File: src/rtl/xinput_port.sv
// Memory-mapped button/switch input port: synchronizers, button debouncer, press counter.
// Optional interrupt output and enable register when XINPUT_PORT_IRQ_EN is defined.
module xinput_port #(
    parameter int unsigned DEBOUNCE_CYCLES = 1000
) (
    input  logic        clk,
    input  logic        rst,
    input  logic        sel,
    input  logic        we,
    input  logic [1:0]  addr,
    input  logic [31:0] data_in,
    output logic [31:0] data_out,
    input  logic        btn,
    input  logic [7:0]  sw
`ifdef XINPUT_PORT_IRQ_EN
    ,
    output logic        irq
`endif
);

    typedef enum logic {
        STABLE,
        CHANGING
    } db_state_t;

    localparam logic [15:0] CNT_MAX = 16'(DEBOUNCE_CYCLES - 1);

    logic        btn_meta;
    logic        btn_sync;
    logic [7:0]  sw_meta;
    logic [7:0]  sw_sync;
    logic        btn_db;
    logic [15:0] count;
    db_state_t   state;
    logic        press_flag;
    logic [7:0]  press_cnt;
    logic        press_evt;
    logic        clr_wr;

    always_ff @(posedge clk or negedge rst) begin
        if (!rst) begin
            btn_meta <= 1'b0;
            btn_sync <= 1'b0;
            sw_meta  <= '0;
            sw_sync  <= '0;
        end else begin
            btn_meta <= btn;
            btn_sync <= btn_meta;
            sw_meta  <= sw;
            sw_sync  <= sw_meta;
        end
    end

    // The first mismatching edge already counts as 1 so btn_db moves on edge DEBOUNCE_CYCLES+2.
    always_ff @(posedge clk or negedge rst) begin
        if (!rst) begin
            state  <= STABLE;
            count  <= '0;
            btn_db <= 1'b0;
        end else begin
            case (state)
                STABLE: begin
                    if (btn_sync != btn_db) begin
                        state <= CHANGING;
                        count <= 16'd1;
                    end else begin
                        count <= '0;
                    end
                end
                CHANGING: begin
                    if (btn_sync == btn_db) begin
                        state <= STABLE;
                        count <= '0;
                    end else if (count == CNT_MAX) begin
                        state  <= STABLE;
                        count  <= '0;
                        btn_db <= ~btn_db;
                    end else begin
                        count <= count + 16'd1;
                    end
                end
                default: begin
                    state <= STABLE;
                    count <= '0;
                end
            endcase
        end
    end

    assign press_evt = (state == CHANGING) && (btn_sync != btn_db) &&
                       (count == CNT_MAX) && !btn_db;
    assign clr_wr    = sel && we && (addr == 2'd2);

    // A press on the same edge as a clear wins and counts as the first press.
    always_ff @(posedge clk or negedge rst) begin
        if (!rst) begin
            press_flag <= 1'b0;
            press_cnt  <= '0;
        end else if (press_evt) begin
            press_flag <= 1'b1;
            if (clr_wr)
                press_cnt <= 8'd1;
            else if (press_cnt != 8'hFF)
                press_cnt <= press_cnt + 8'd1;
        end else if (clr_wr) begin
            press_flag <= 1'b0;
            press_cnt  <= '0;
        end
    end

`ifdef XINPUT_PORT_IRQ_EN
    logic irq_en;
    logic unused_data;

    always_ff @(posedge clk or negedge rst) begin
        if (!rst)
            irq_en <= 1'b0;
        else if (sel && we && (addr == 2'd3))
            irq_en <= data_in[0];
    end

    assign irq         = press_flag & irq_en;
    assign unused_data = ^data_in[31:1];
`else
    logic unused_data;
    assign unused_data = ^data_in;
`endif

    always_comb begin
        data_out = '0;
        if (sel && !we) begin
            case (addr)
                2'd0: data_out = {31'b0, btn_db};
                2'd1: data_out = {24'b0, sw_sync};
                2'd2: data_out = {23'b0, press_flag, press_cnt};
`ifdef XINPUT_PORT_IRQ_EN
                2'd3: data_out = {31'b0, irq_en};
`else
                2'd3: data_out = '0;
`endif
                default: data_out = '0;
            endcase
        end
    end

endmodule

File: config.mk
export PLATFORM = asap7
export DESIGN_NAME = xinput_port
export DESIGN_NICKNAME = d
export VERILOG_FILES = /design/src/rtl/xinput_port.sv
export SDC_FILE = /design/constraint.sdc
export NUM_CORES = 1
export LEC_CHECK = 0
export BUFFER_PORTS_ARGS = -buffer_cell BUFx4_ASAP7_75t_R
export CAP_MARGIN = 20
export CORE_UTILIZATION = 40
export CORNER = BC
export DETAILED_ROUTE_END_ITERATION = 8
export HOLD_SLACK_MARGIN = 15.0
export MAX_ROUTING_LAYER = M5
export PLACE_DENSITY_LB_ADDON = 0.2
export SLEW_MARGIN = 20
export SYNTH_ARGS = -nofsm -noshare
export SYNTH_HDL_FRONTEND = slang
export SYNTH_SLANG_ARGS = --single-unit
File: constraint.sdc
# times in ps, capacitances in fF
create_clock -name clk -period 411 [get_ports clk]
set_clock_uncertainty 10 [all_clocks]
set_input_delay 61.65 -clock clk [delete_from_list [all_inputs] [get_ports clk]]
set_output_delay 61.65 -clock clk [all_outputs]
set_load 2 [all_outputs]
==> impl_results.md, run 1 <==
* GPL Wtd Cong at 0.5476
* Ys flop type: DFFASRHQNx1
* Power Dens Cells at 5897 nW/µm²
* Outcome: completed
* DRT Pass-1 Iters at 3
* Static Leak at 16.55 nW
* Ant diodes at 0
* Gr ovfl total at 0
* Routed via count at 2,097
* Final hold violation count at 0
* Die area at 122.5 µm²
* Die Height at 11.07 µm
* Number of global-route vias before repair at roughly 2,000
* Port bufs at 23
* Max clock buf depth at 2
* Detailed Place HPWL at 396.3 µm
* Final wirelength at 534 µm
* Pin count of the biggest net entering global routing at 46
* Hold crit path type: input pin to asynchronous set/reset pin
* Crit share post-route at roughly three fifths
* Setup_tns at 0 ps
* Final Hold Slack at 20.55 ps
* Detailed-route wire length per cell at 1.459 µm
* Largest family of logic cells by synthesized area: simple AND/OR/NAND/NOR gates
* Startpoint types: register
* Via-per-instance ratio at 5.730
* Critical path class: register to output port
* DRC at 0
* Critical path arrival at 178 ps
* Slew Viols, Final at 0
* Synth async-reset ratio at 100.0%
* #FFs+latches synth at 45
* Commonest cells in the netlist: 45 x DFFASRHQNx1, 27 x INVx1, 26 x BUFx2
* Complex-gate fraction of the synthesized area at between 10% and 20%
* Yosys warns at 1
* Core Area at 80.35 µm²
* Root Buffer: BUFx2
* Syn Area/Cell at 0.1496 µm²
* Crit path required time at roughly 340 ps
* Most common cell in the synthesized netlist: DFFASRHQNx1
* RSZ-0062 raised after global routing: false
* CTS tree: built
* Rel. slew slack at 73.57%
* Global Route Usage Sum at 7.246%
* Shortest period the worst path allows at around 250 ps
* Post-synthesis simple-gate area fraction at between 20% and 30%
* XOR/XNOR Fraction of Synth Area at 1.949%
* Num CTS Buffers at 5
* Die X at ~11 µm
* Initial core utilization at 40.95%
* VDD IR-drop max at 1544 µV
* Area growth, synth to finish at 20.12%
* Clock sink total at 45
* FP Rows at 33
* Slew at the pin closest to its max-slew limit at 84.59 ps
* Top Ports at around 80
* # setup viols final at 0
* Area share of fa/ha/maj cells after synthesis at 0%
* Synth unique cells at 30
* Total of max-cap violations at 0
* Synth area leaders: DFFASRHQNx1 52%, BUFx2 5.8%, AND3x1 4.5%
* Post-synthesis sequential area ratio at 51.84%
* Area leader, netlist: DFFASRHQNx1
* Clock transition at path regs at 31 ps
* Clock latency on the worst-skew pair at roughly 40 ps
* CP Capture Type: output port
* Achievable Freq at between 4 and 5 GHz
* Post-synthesis cell count at 220
* Initial drt markers at 38
* Synth top area share at 51.84%
* Final net count at roughly 350
* Share of layout cells above drive strength 1 at 25.33%
* Cell area after synthesis at 32.91 µm²
* H-tree levels at 2
* First-pass GRT wire length at 886 µm
* Crit-path max FO at 4
* Post-route ant nets at 0
final cells by class:
| type | count | area (µm²) |
|---|---|---|
| timing repair buffer | 32 | 3.003 |
| tie | 68 | 2.974 |
| inverter | 27 | 1.181 |
| clock buffer | 6 | 0.5395 |
| multi-input combinational | 120 | 12.68 |
| sequential | 45 | 17.06 |
| tap | 66 | 1.925 |
| fill | 449 | 40.82 |
| clock inverter | 2 | 0.1604 |
layout by cell type (no fill, tap or decap), drive strengths merged, types with 9 or more instances in the layout:
cell type  Yosys  layout
OR4            9       9
NOR2          11      11
OR3           10      10
TIELO          1      23
DFFASRHQN     45      45
NAND2         16      16
AND3          17      17
BUF           26      38
TIEHI          1      45
INV           27      29
flip-flops by register name, indices dropped and copies added, names as in the netlist:
signal	cells
press_flag	1
state	1
press_cnt	8
count	16
sw_meta	8
btn_db	1
btn_sync	1
sw_sync	8
btn_meta	1
cells by family (layout without fill, tap and decap cells):
| kind of cell | Yosys count | in the layout |
|---|---|---|
| AND/OR/NAND/NOR | 87 | 87 |
| XOR/XNOR | 4 | 4 |
| AO/OA/AOI/OAI | 29 | 29 |
| other | 2 | 68 |
| flip-flops | 45 | 45 |
| buffers and inverters | 53 | 67 |
power by group:
part	switching [mW]	internal, mW	leakage (nW)
combinational	0.0189	0.0117	11.2
sequential	0.00392	0.113	4.87
clock	0.0549	0.0306	0.484
final timing paths:
path / startpoint / endpoint / slack (ps) / cells past startpoint
min reg2reg: sw_meta[1] / sw_sync[1] / 22 / 1
max in group asynchronous: rst / btn_sync / 348 / 1
min: rst / press_cnt[5] / 21 / 1
max reg2reg: count[0] / count[15] / 170 / 5
min in group clk: sw_meta[1] / sw_sync[1] / 22 / 1
max: btn_db / data_out[0] / 161 / 4
layer usage:
layer	routed length, µm	global-route usage (%)
M7	0	-
M3	248	10.59
M4	35	2.102
M6	0	-
M5	21	1.911
M2	229	12.74
timing repair:
item | in CTS | in global routing
gates resized for setup | 0 | 0
hold buffers | 9 | 0
endpoints found under the hold margin | 9 | 0
setup buffers | 0 | 0
metrics by stage:
step | total power, mW | util (%) | std cells | setup WS (ps) | instance area [µm²]
floorplan | 0.1429 | - | 286 | 183.6 | 35.79
global placement | 0.1488 | 47.50 | 349 | 172.1 | 38.17
detailed placement | 0.1491 | 47.50 | 349 | 170.9 | 38.17
CTS | 0.2354 | 49.19 | 366 | 159.0 | 39.53
global route | 0.2412 | 49.19 | 366 | 155.1 | 39.53
finish | 0.2331 | 49.19 | 366 | 161.1 | 39.53
worst max-delay path, cell delays in order, from the launching register on:
cell	delay (ps)
DFFASRHQNx1	53
INVx1	17
OA211x2	25
OA211x2	22
BUFx4	20
Power figures use the tool's default switching activity.
==> run 2: changes to the inputs <==
--- a/config.mk
+++ b/config.mk
@@ -5,6 +5,7 @@
 export SDC_FILE = /design/constraint.sdc
 export NUM_CORES = 1
 export LEC_CHECK = 0
+export ABC_AREA = 1
 export BUFFER_PORTS_ARGS = -buffer_cell BUFx4_ASAP7_75t_R
 export CAP_MARGIN = 20
 export CORE_UTILIZATION = 40
==> constraint.sdc (replaced) <==
# times in ps, capacitances in fF
create_clock -name clk -period 220 [get_ports clk]
set_clock_uncertainty 10 [all_clocks]
set_input_delay 33 -clock clk [delete_from_list [all_inputs] [get_ports clk]]
set_output_delay 33 -clock clk [all_outputs]
set_load 2 [all_outputs]
==> run 2 against run 1 <==
Against the previous run:
- worst hold slack worse by 3.0 ps
- sequential power increased by 80%
- sequential cell count stayed put
- critical path depth did not move
- combinational power is 120% higher
- via count up 9.1%
- routed wire length increased by 12%
- critical endpoint is now data_out[3]
==> impl_results.md, run 2 <==
* CTS tree: built
* Root Buffer: BUFx2
* Detailed-route wire length per cell at about 1.3 µm
* Seq. cell area at 17.06 µm²
* Clock latency on the worst-skew pair at around 42 ps
* Most common cell in the synthesized netlist: INVx1
* FP Rows at 35
* Max clock buf depth at 2
* Setup_tns at 0 ps
* Cell area after synthesis at 37.73 µm²
* Initial core utilization at 41.31%
* Synth area leaders: DFFASRHQNx1 45%, NAND2x1 7.0%, INVx1 5.3%
* Ant diodes at 0
* Gr ovfl total at 0
* DRC at 0
* Crit-path max FO at 3
* Power Dens Cells at 9094 nW/µm²
* Final wirelength at 597 µm
* First-pass GRT wire length at about 1000 µm
* Area leader, netlist: DFFASRHQNx1
* H-tree levels at 2
* #FFs+latches synth at 45
* Area of the multi-input gates at 16.10 µm²
* Post-synthesis cell count at 263
* Die X at 11.71 µm
* Rel. slew slack at 55.84%
* Final Hold Slack at 17.58 ps
* Core Area at 91.34 µm²
* Crit share post-route at between 90% and 100%
* Post-route ant nets at 0
* Clock transition at path regs at approximately 33 ps
* Via-per-instance ratio at 5.060
* Crit path required time at 177 ps
* Critical path class: register to output port
* DRT Pass-1 Iters at 3
* Area growth, synth to finish at 25.54%
* GPL Wtd Cong at 0.5626
* VDD IR-drop max at 3605 µV
* Global Route Usage Sum at 7.275%
* Commonest cells in the netlist: 46 x INVx1, 45 x DFFASRHQNx1, 30 x NAND2x1
* Port bufs at 23
* Pin count of the biggest net entering global routing at between 40 and 50
* Die Height at 11.71 µm
* Die area at 137.2 µm²
* Hold crit path type: input pin to register
* Slew Viols, Final at 0
* CP Capture Type: output port
* Most frequent cells in the layout: 45 x DFFASRHQNx1, 45 x TIEHIx1, 44 x INVx1
* Ys flop type: DFFASRHQNx1
* Initial drt markers at 44
* RSZ-0062 raised after global routing: false
* Detailed Place HPWL at about 450 µm
* Share of layout cells above drive strength 1 at 32.98%
* Synth unique cells at 33
* Synth async-reset ratio at 100.0%
* Final hold violation count at 0
* Shortest period the worst path allows at between 200 and 250 ps
* Synth top area share at 45.21%
* Critical path arrival at 169 ps
* Yosys warns at 1
* Clock sink total at 45
* # setup viols final at 0
* Achievable Freq at 4.712 GHz
* Total of max-cap violations at 0
* FILL cells at 475
* Outcome: completed
* Num CTS Buffers at 5
* Syn Area/Cell at between 0.1 and 0.15 µm²
* Startpoint types: register
* Number of flip-flops in the largest register at 16
* Number of global-route vias before repair at 2,273
* Final net count at 428
* Post-synthesis sequential area ratio at 45.21%
* Slew at the pin closest to its max-slew limit at 141.3 ps
* Top Ports at 79
* Routed via count at 2,287
* Static Leak at around 23 nW
* Largest Register: count
==> run 2: path summary, 6_finish.rpt <==
kind | startpoint | slack [ps] | depth (start not counted) | endpoint
min in group asynchronous | rst | 31 | 3 | count[12]
worst min register to register | sw_meta[0] | 18 | 1 | sw_sync[0]
worst max-delay path | press_cnt[3] | 8 | 4 | data_out[3]
max in group asynchronous | rst | 139 | 3 | sw_sync[3]
worst max register to register | count[0] | 11 | 7 | count[14]
worst min-delay path | sw[3] | 18 | 4 | sw_meta[3]
==> run 2: routing by layer <==
| metal | global-route usage [%] | vias to the layer above | wire length [µm] |
|---|---|---|---|
| M1 | - | 945 | - |
| M2 | 11.86 | 1246 | 240 |
| M3 | 11.79 | 71 | 300 |
| M4 | 1.705 | 25 | 32 |
| M5 | 1.795 | 0 | 24 |
| M6 | - | 0 | 0 |
| M7 | - | - | 0 |
==> run 2: what timing repair did <==
item                       in CTS  in global routing
pin swaps                       0                  1
setup buffers                   1                  7
setup endpoints to repair       1                  5
hold endpoints to repair       54                  3
gates resized for setup         0                  2
hold buffers                   29                  3
==> run 2: worst max-delay path, stage by stage (launching register included) <==
cell and delay (ps):
DFFASRHQNx1 50, INVx1 21, AO22x1 22, AND2x2 14, BUFx4 18
==> run 2: kinds of logic (layout without fill, tap and decap cells) <==
logic type,Yosys count,in the layout,synth area share (%)
xor+xnor,9,9,3.825
simple gates,103,103,30.37
compound gates,27,27,8.462
other cells,2,68,0.2318
buf+inv,77,130,11.90
flops,45,45,45.21
==> run 2: per-stage QoR <==
stage	power (mW)	instance area, µm²	utilization, %	instances	setup slack, ps
after floorplan	0.2586	40.62	-	329	23.61
after global placement	0.2700	43.68	47.82	404	19.78
after detailed placement	0.2705	43.68	47.82	404	18.10
after CTS	0.4328	46.51	50.92	442	2.103
after global routing	0.4472	47.37	51.86	452	1.395
final	0.4308	47.37	51.86	452	7.762
==> run 2: cell type report <==
cell class | count | share of cell area [%]
Clock buffer | 5 | 0.7695
Clock inverter | 3 | 0.5540
Inverter | 49 | 4.771
Multi-Input combinational cell | 139 | 33.98
Sequential cell | 45 | 36.01
Tap cell | 70 | 4.309
Tie cell | 68 | 6.279
Timing Repair Buffer | 73 | 13.33
==> run 2: report_power, final <==
part / internal, mW / total [mW] / switching (mW)
combinational: 0.0276 / 0.0660 / 0.0384
sequential: 0.207 / 0.211 / 0.00416
clock: 0.0414 / 0.154 / 0.113
==> run 3: changes to the inputs <==
--- a/config.mk
+++ b/config.mk
@@ -10,6 +10,7 @@
 export CAP_MARGIN = 20
 export CORE_UTILIZATION = 40
 export CORNER = BC
+export CTS_BUF_LIST = BUFx8_ASAP7_75t_R
 export DETAILED_ROUTE_END_ITERATION = 8
 export HOLD_SLACK_MARGIN = 15.0
 export MAX_ROUTING_LAYER = M5
==> constraint.sdc (replaced) <==
# times in ps, capacitances in fF
create_clock -name clk -period 220 [get_ports clk]
set_clock_uncertainty 10 [all_clocks]
set_input_delay 33 -clock clk [delete_from_list [all_inputs] [get_ports clk]]
set_output_delay 33 -clock clk [all_outputs]
set_load 1 [all_outputs]
==> run 3 against run 2 <==
Against the previous run:
- first-iteration DRC count down 18%
- cell area is 0.62% lower
- sequential share of layout area grew 0.22 points
- critical endpoint is now data_out[0]
- worst setup slack worse by 1.1 ps
- global-route usage increased by 0.12 points
- critical path depth up 1
- count of clock-buffer cells in the layout unchanged
- total power grew 16%
- clock power is 47% higher
- worst hold slack improved by 2.2 ps
- final cell count is 2.0% lower
==> impl_results.md, run 3 (same netlist as run 2, synthesis figures left out) <==
* Final net count at 419
* RSZ-0062 raised after global routing: false
* Via-per-instance ratio at between 5 and 6
* Area growth, synth to finish at 24.77%
* Number of global-route vias before repair at approximately 2,300
* Area after DPL at around 44 µm²
* Die X at 11.71 µm
* Wl on M2 at about 240 µm
* # setup viols final at 0
* Fin area at 47.08 µm²
* Root Buffer: BUFx8
* Achievable Freq at 4.687 GHz
* Most frequent cells in the layout: 46 x INVx1, 45 x DFFASRHQNx1, 45 x TIEHIx1
* Pin count of the biggest net entering global routing at 37
* Initial drt markers at 36
* Outcome: completed
* DRT Pass-1 Iters at 3
* Global Route Usage Sum at 7.396%
* Clock sink total at 45
* Routed via count at around 2,300
* Die Height at 11.71 µm
* Hold crit path type: input pin to asynchronous set/reset pin
* Wire length on M3 at 295 µm
* H-tree levels at 2
* VDD IR-drop max at 4604 µV
* Port bufs at 23
* Seq. cell area at 17.06 µm²
* Top Ports at 79
* Top sig layer: M5
* Rel. slew slack at around 64%
* Num CTS Buffers at 5
* Detailed Place HPWL at 447 µm
* Post-route ant nets at 0
* # resized after CTS at 0
* Critical path class: register to output port
* Static Leak at 21.89 nW
* Slew at the pin closest to its max-slew limit at 115.8 ps
* Initial core utilization at 41.31%
* Largest Register: count
* Slew Viols, Final at 0
* Clock latency on the worst-skew pair at 37 ps
* Final Hold Slack at 19.73 ps
* DRC at 0
* Crit-path max FO at 4
* Shortest period the worst path allows at about 210 ps
* Max clock buf depth at 2
* First-pass GRT wire length at roughly 1000 µm
* Clock transition at path regs at roughly 14 ps
* Final hold violation count at 0
* FILL cells at 482
* Commonest non-fill, non-tap cell in the layout: INVx1
* Core Area at 91.34 µm²
* Gr ovfl total at 0
* Number of flip-flops in the largest register at 16
* GPL Wtd Cong at 0.5626
* WL M4 at 33 µm
* Power Dens Cells at 10,650 nW/µm²
* FP Rows at 35
* Ant diodes at 0
* Total of max-cap violations at 0
* Startpoint types: register
* Critical path arrival at ~170 ps
* Area of the multi-input gates at approximately 16 µm²
* Setup_tns at 0 ps
* Share of layout cells above drive strength 1 at 30.83%
* Crit path required time at 177 ps
* Detailed-route wire length per cell at 1.334 µm
* CP Capture Type: output port
* Setup repair bufs after CTS at 0
* Die area at 137.2 µm²
* CTS tree: built
* Crit share post-route at 96.98%
* Final wirelength at 591 µm
run 3: report_power, final:
group | internal (mW) | switching (mW)
combinational | 0.0273 | 0.0349
clock | 0.112 | 0.115
sequential | 0.208 | 0.00416
run 3: worst paths after layout:
path,startpoint,end,slack (ps),cells past startpoint
max reg2reg,count[0],count[14],17,7
min in group clk,sw_meta[0],sw_sync[0],20,1
max in group asynchronous,rst,sw_meta[0],109,5
max,press_cnt[0],data_out[0],7,5
min reg2reg,sw_meta[0],sw_sync[0],20,1
min,rst,press_cnt[7],20,4
run 3: per-layer routing:
metal / GRT usage (%) / vias to the layer above
M1: - / 927
M2: 12.29 / 1231
M3: 11.92 / 76
M4: 1.705 / 23
M5: 1.674 / 0
M6: - / 0
M7: - / -
run 3: critical path: stages, from the launching register on:
cell and delay [ps]:
DFFASRHQNx1 50, BUFx3 21, NAND2x1 7, AO32x1 22, AND2x2 15, BUFx4 18
run 3: what timing repair did:
action,CTS,global route
hold buffers,31,0
endpoints found under the setup margin,0,0
hold endpoints to repair,54,0
run 3: stage by stage:
step / std cells / power [mW] / worst slack (ps) / utilization (%)
after CTS: 443 / 0.5058 / 5.190 / 51.54
after detailed placement: 404 / 0.2670 / 18.10 / 47.82
after global routing: 443 / 0.5188 / 0.4462 / 51.54
after floorplan: 329 / 0.2549 / 23.61 / -
after global placement: 404 / 0.2665 / 19.78 / 47.82
final: 443 / 0.5014 / 6.639 / 51.54
run 3: layout make-up:
| type | instances | area share, % |
|---|---|---|
| tap | 70 | 4.336 |
| tie | 68 | 6.318 |
| timing repair buffer | 64 | 11.77 |
| clock inverter | 3 | 0.5574 |
| multi-input combinational | 139 | 34.19 |
| inverter | 49 | 4.738 |
| clock buffer | 5 | 1.858 |
| sequential | 45 | 36.23 |
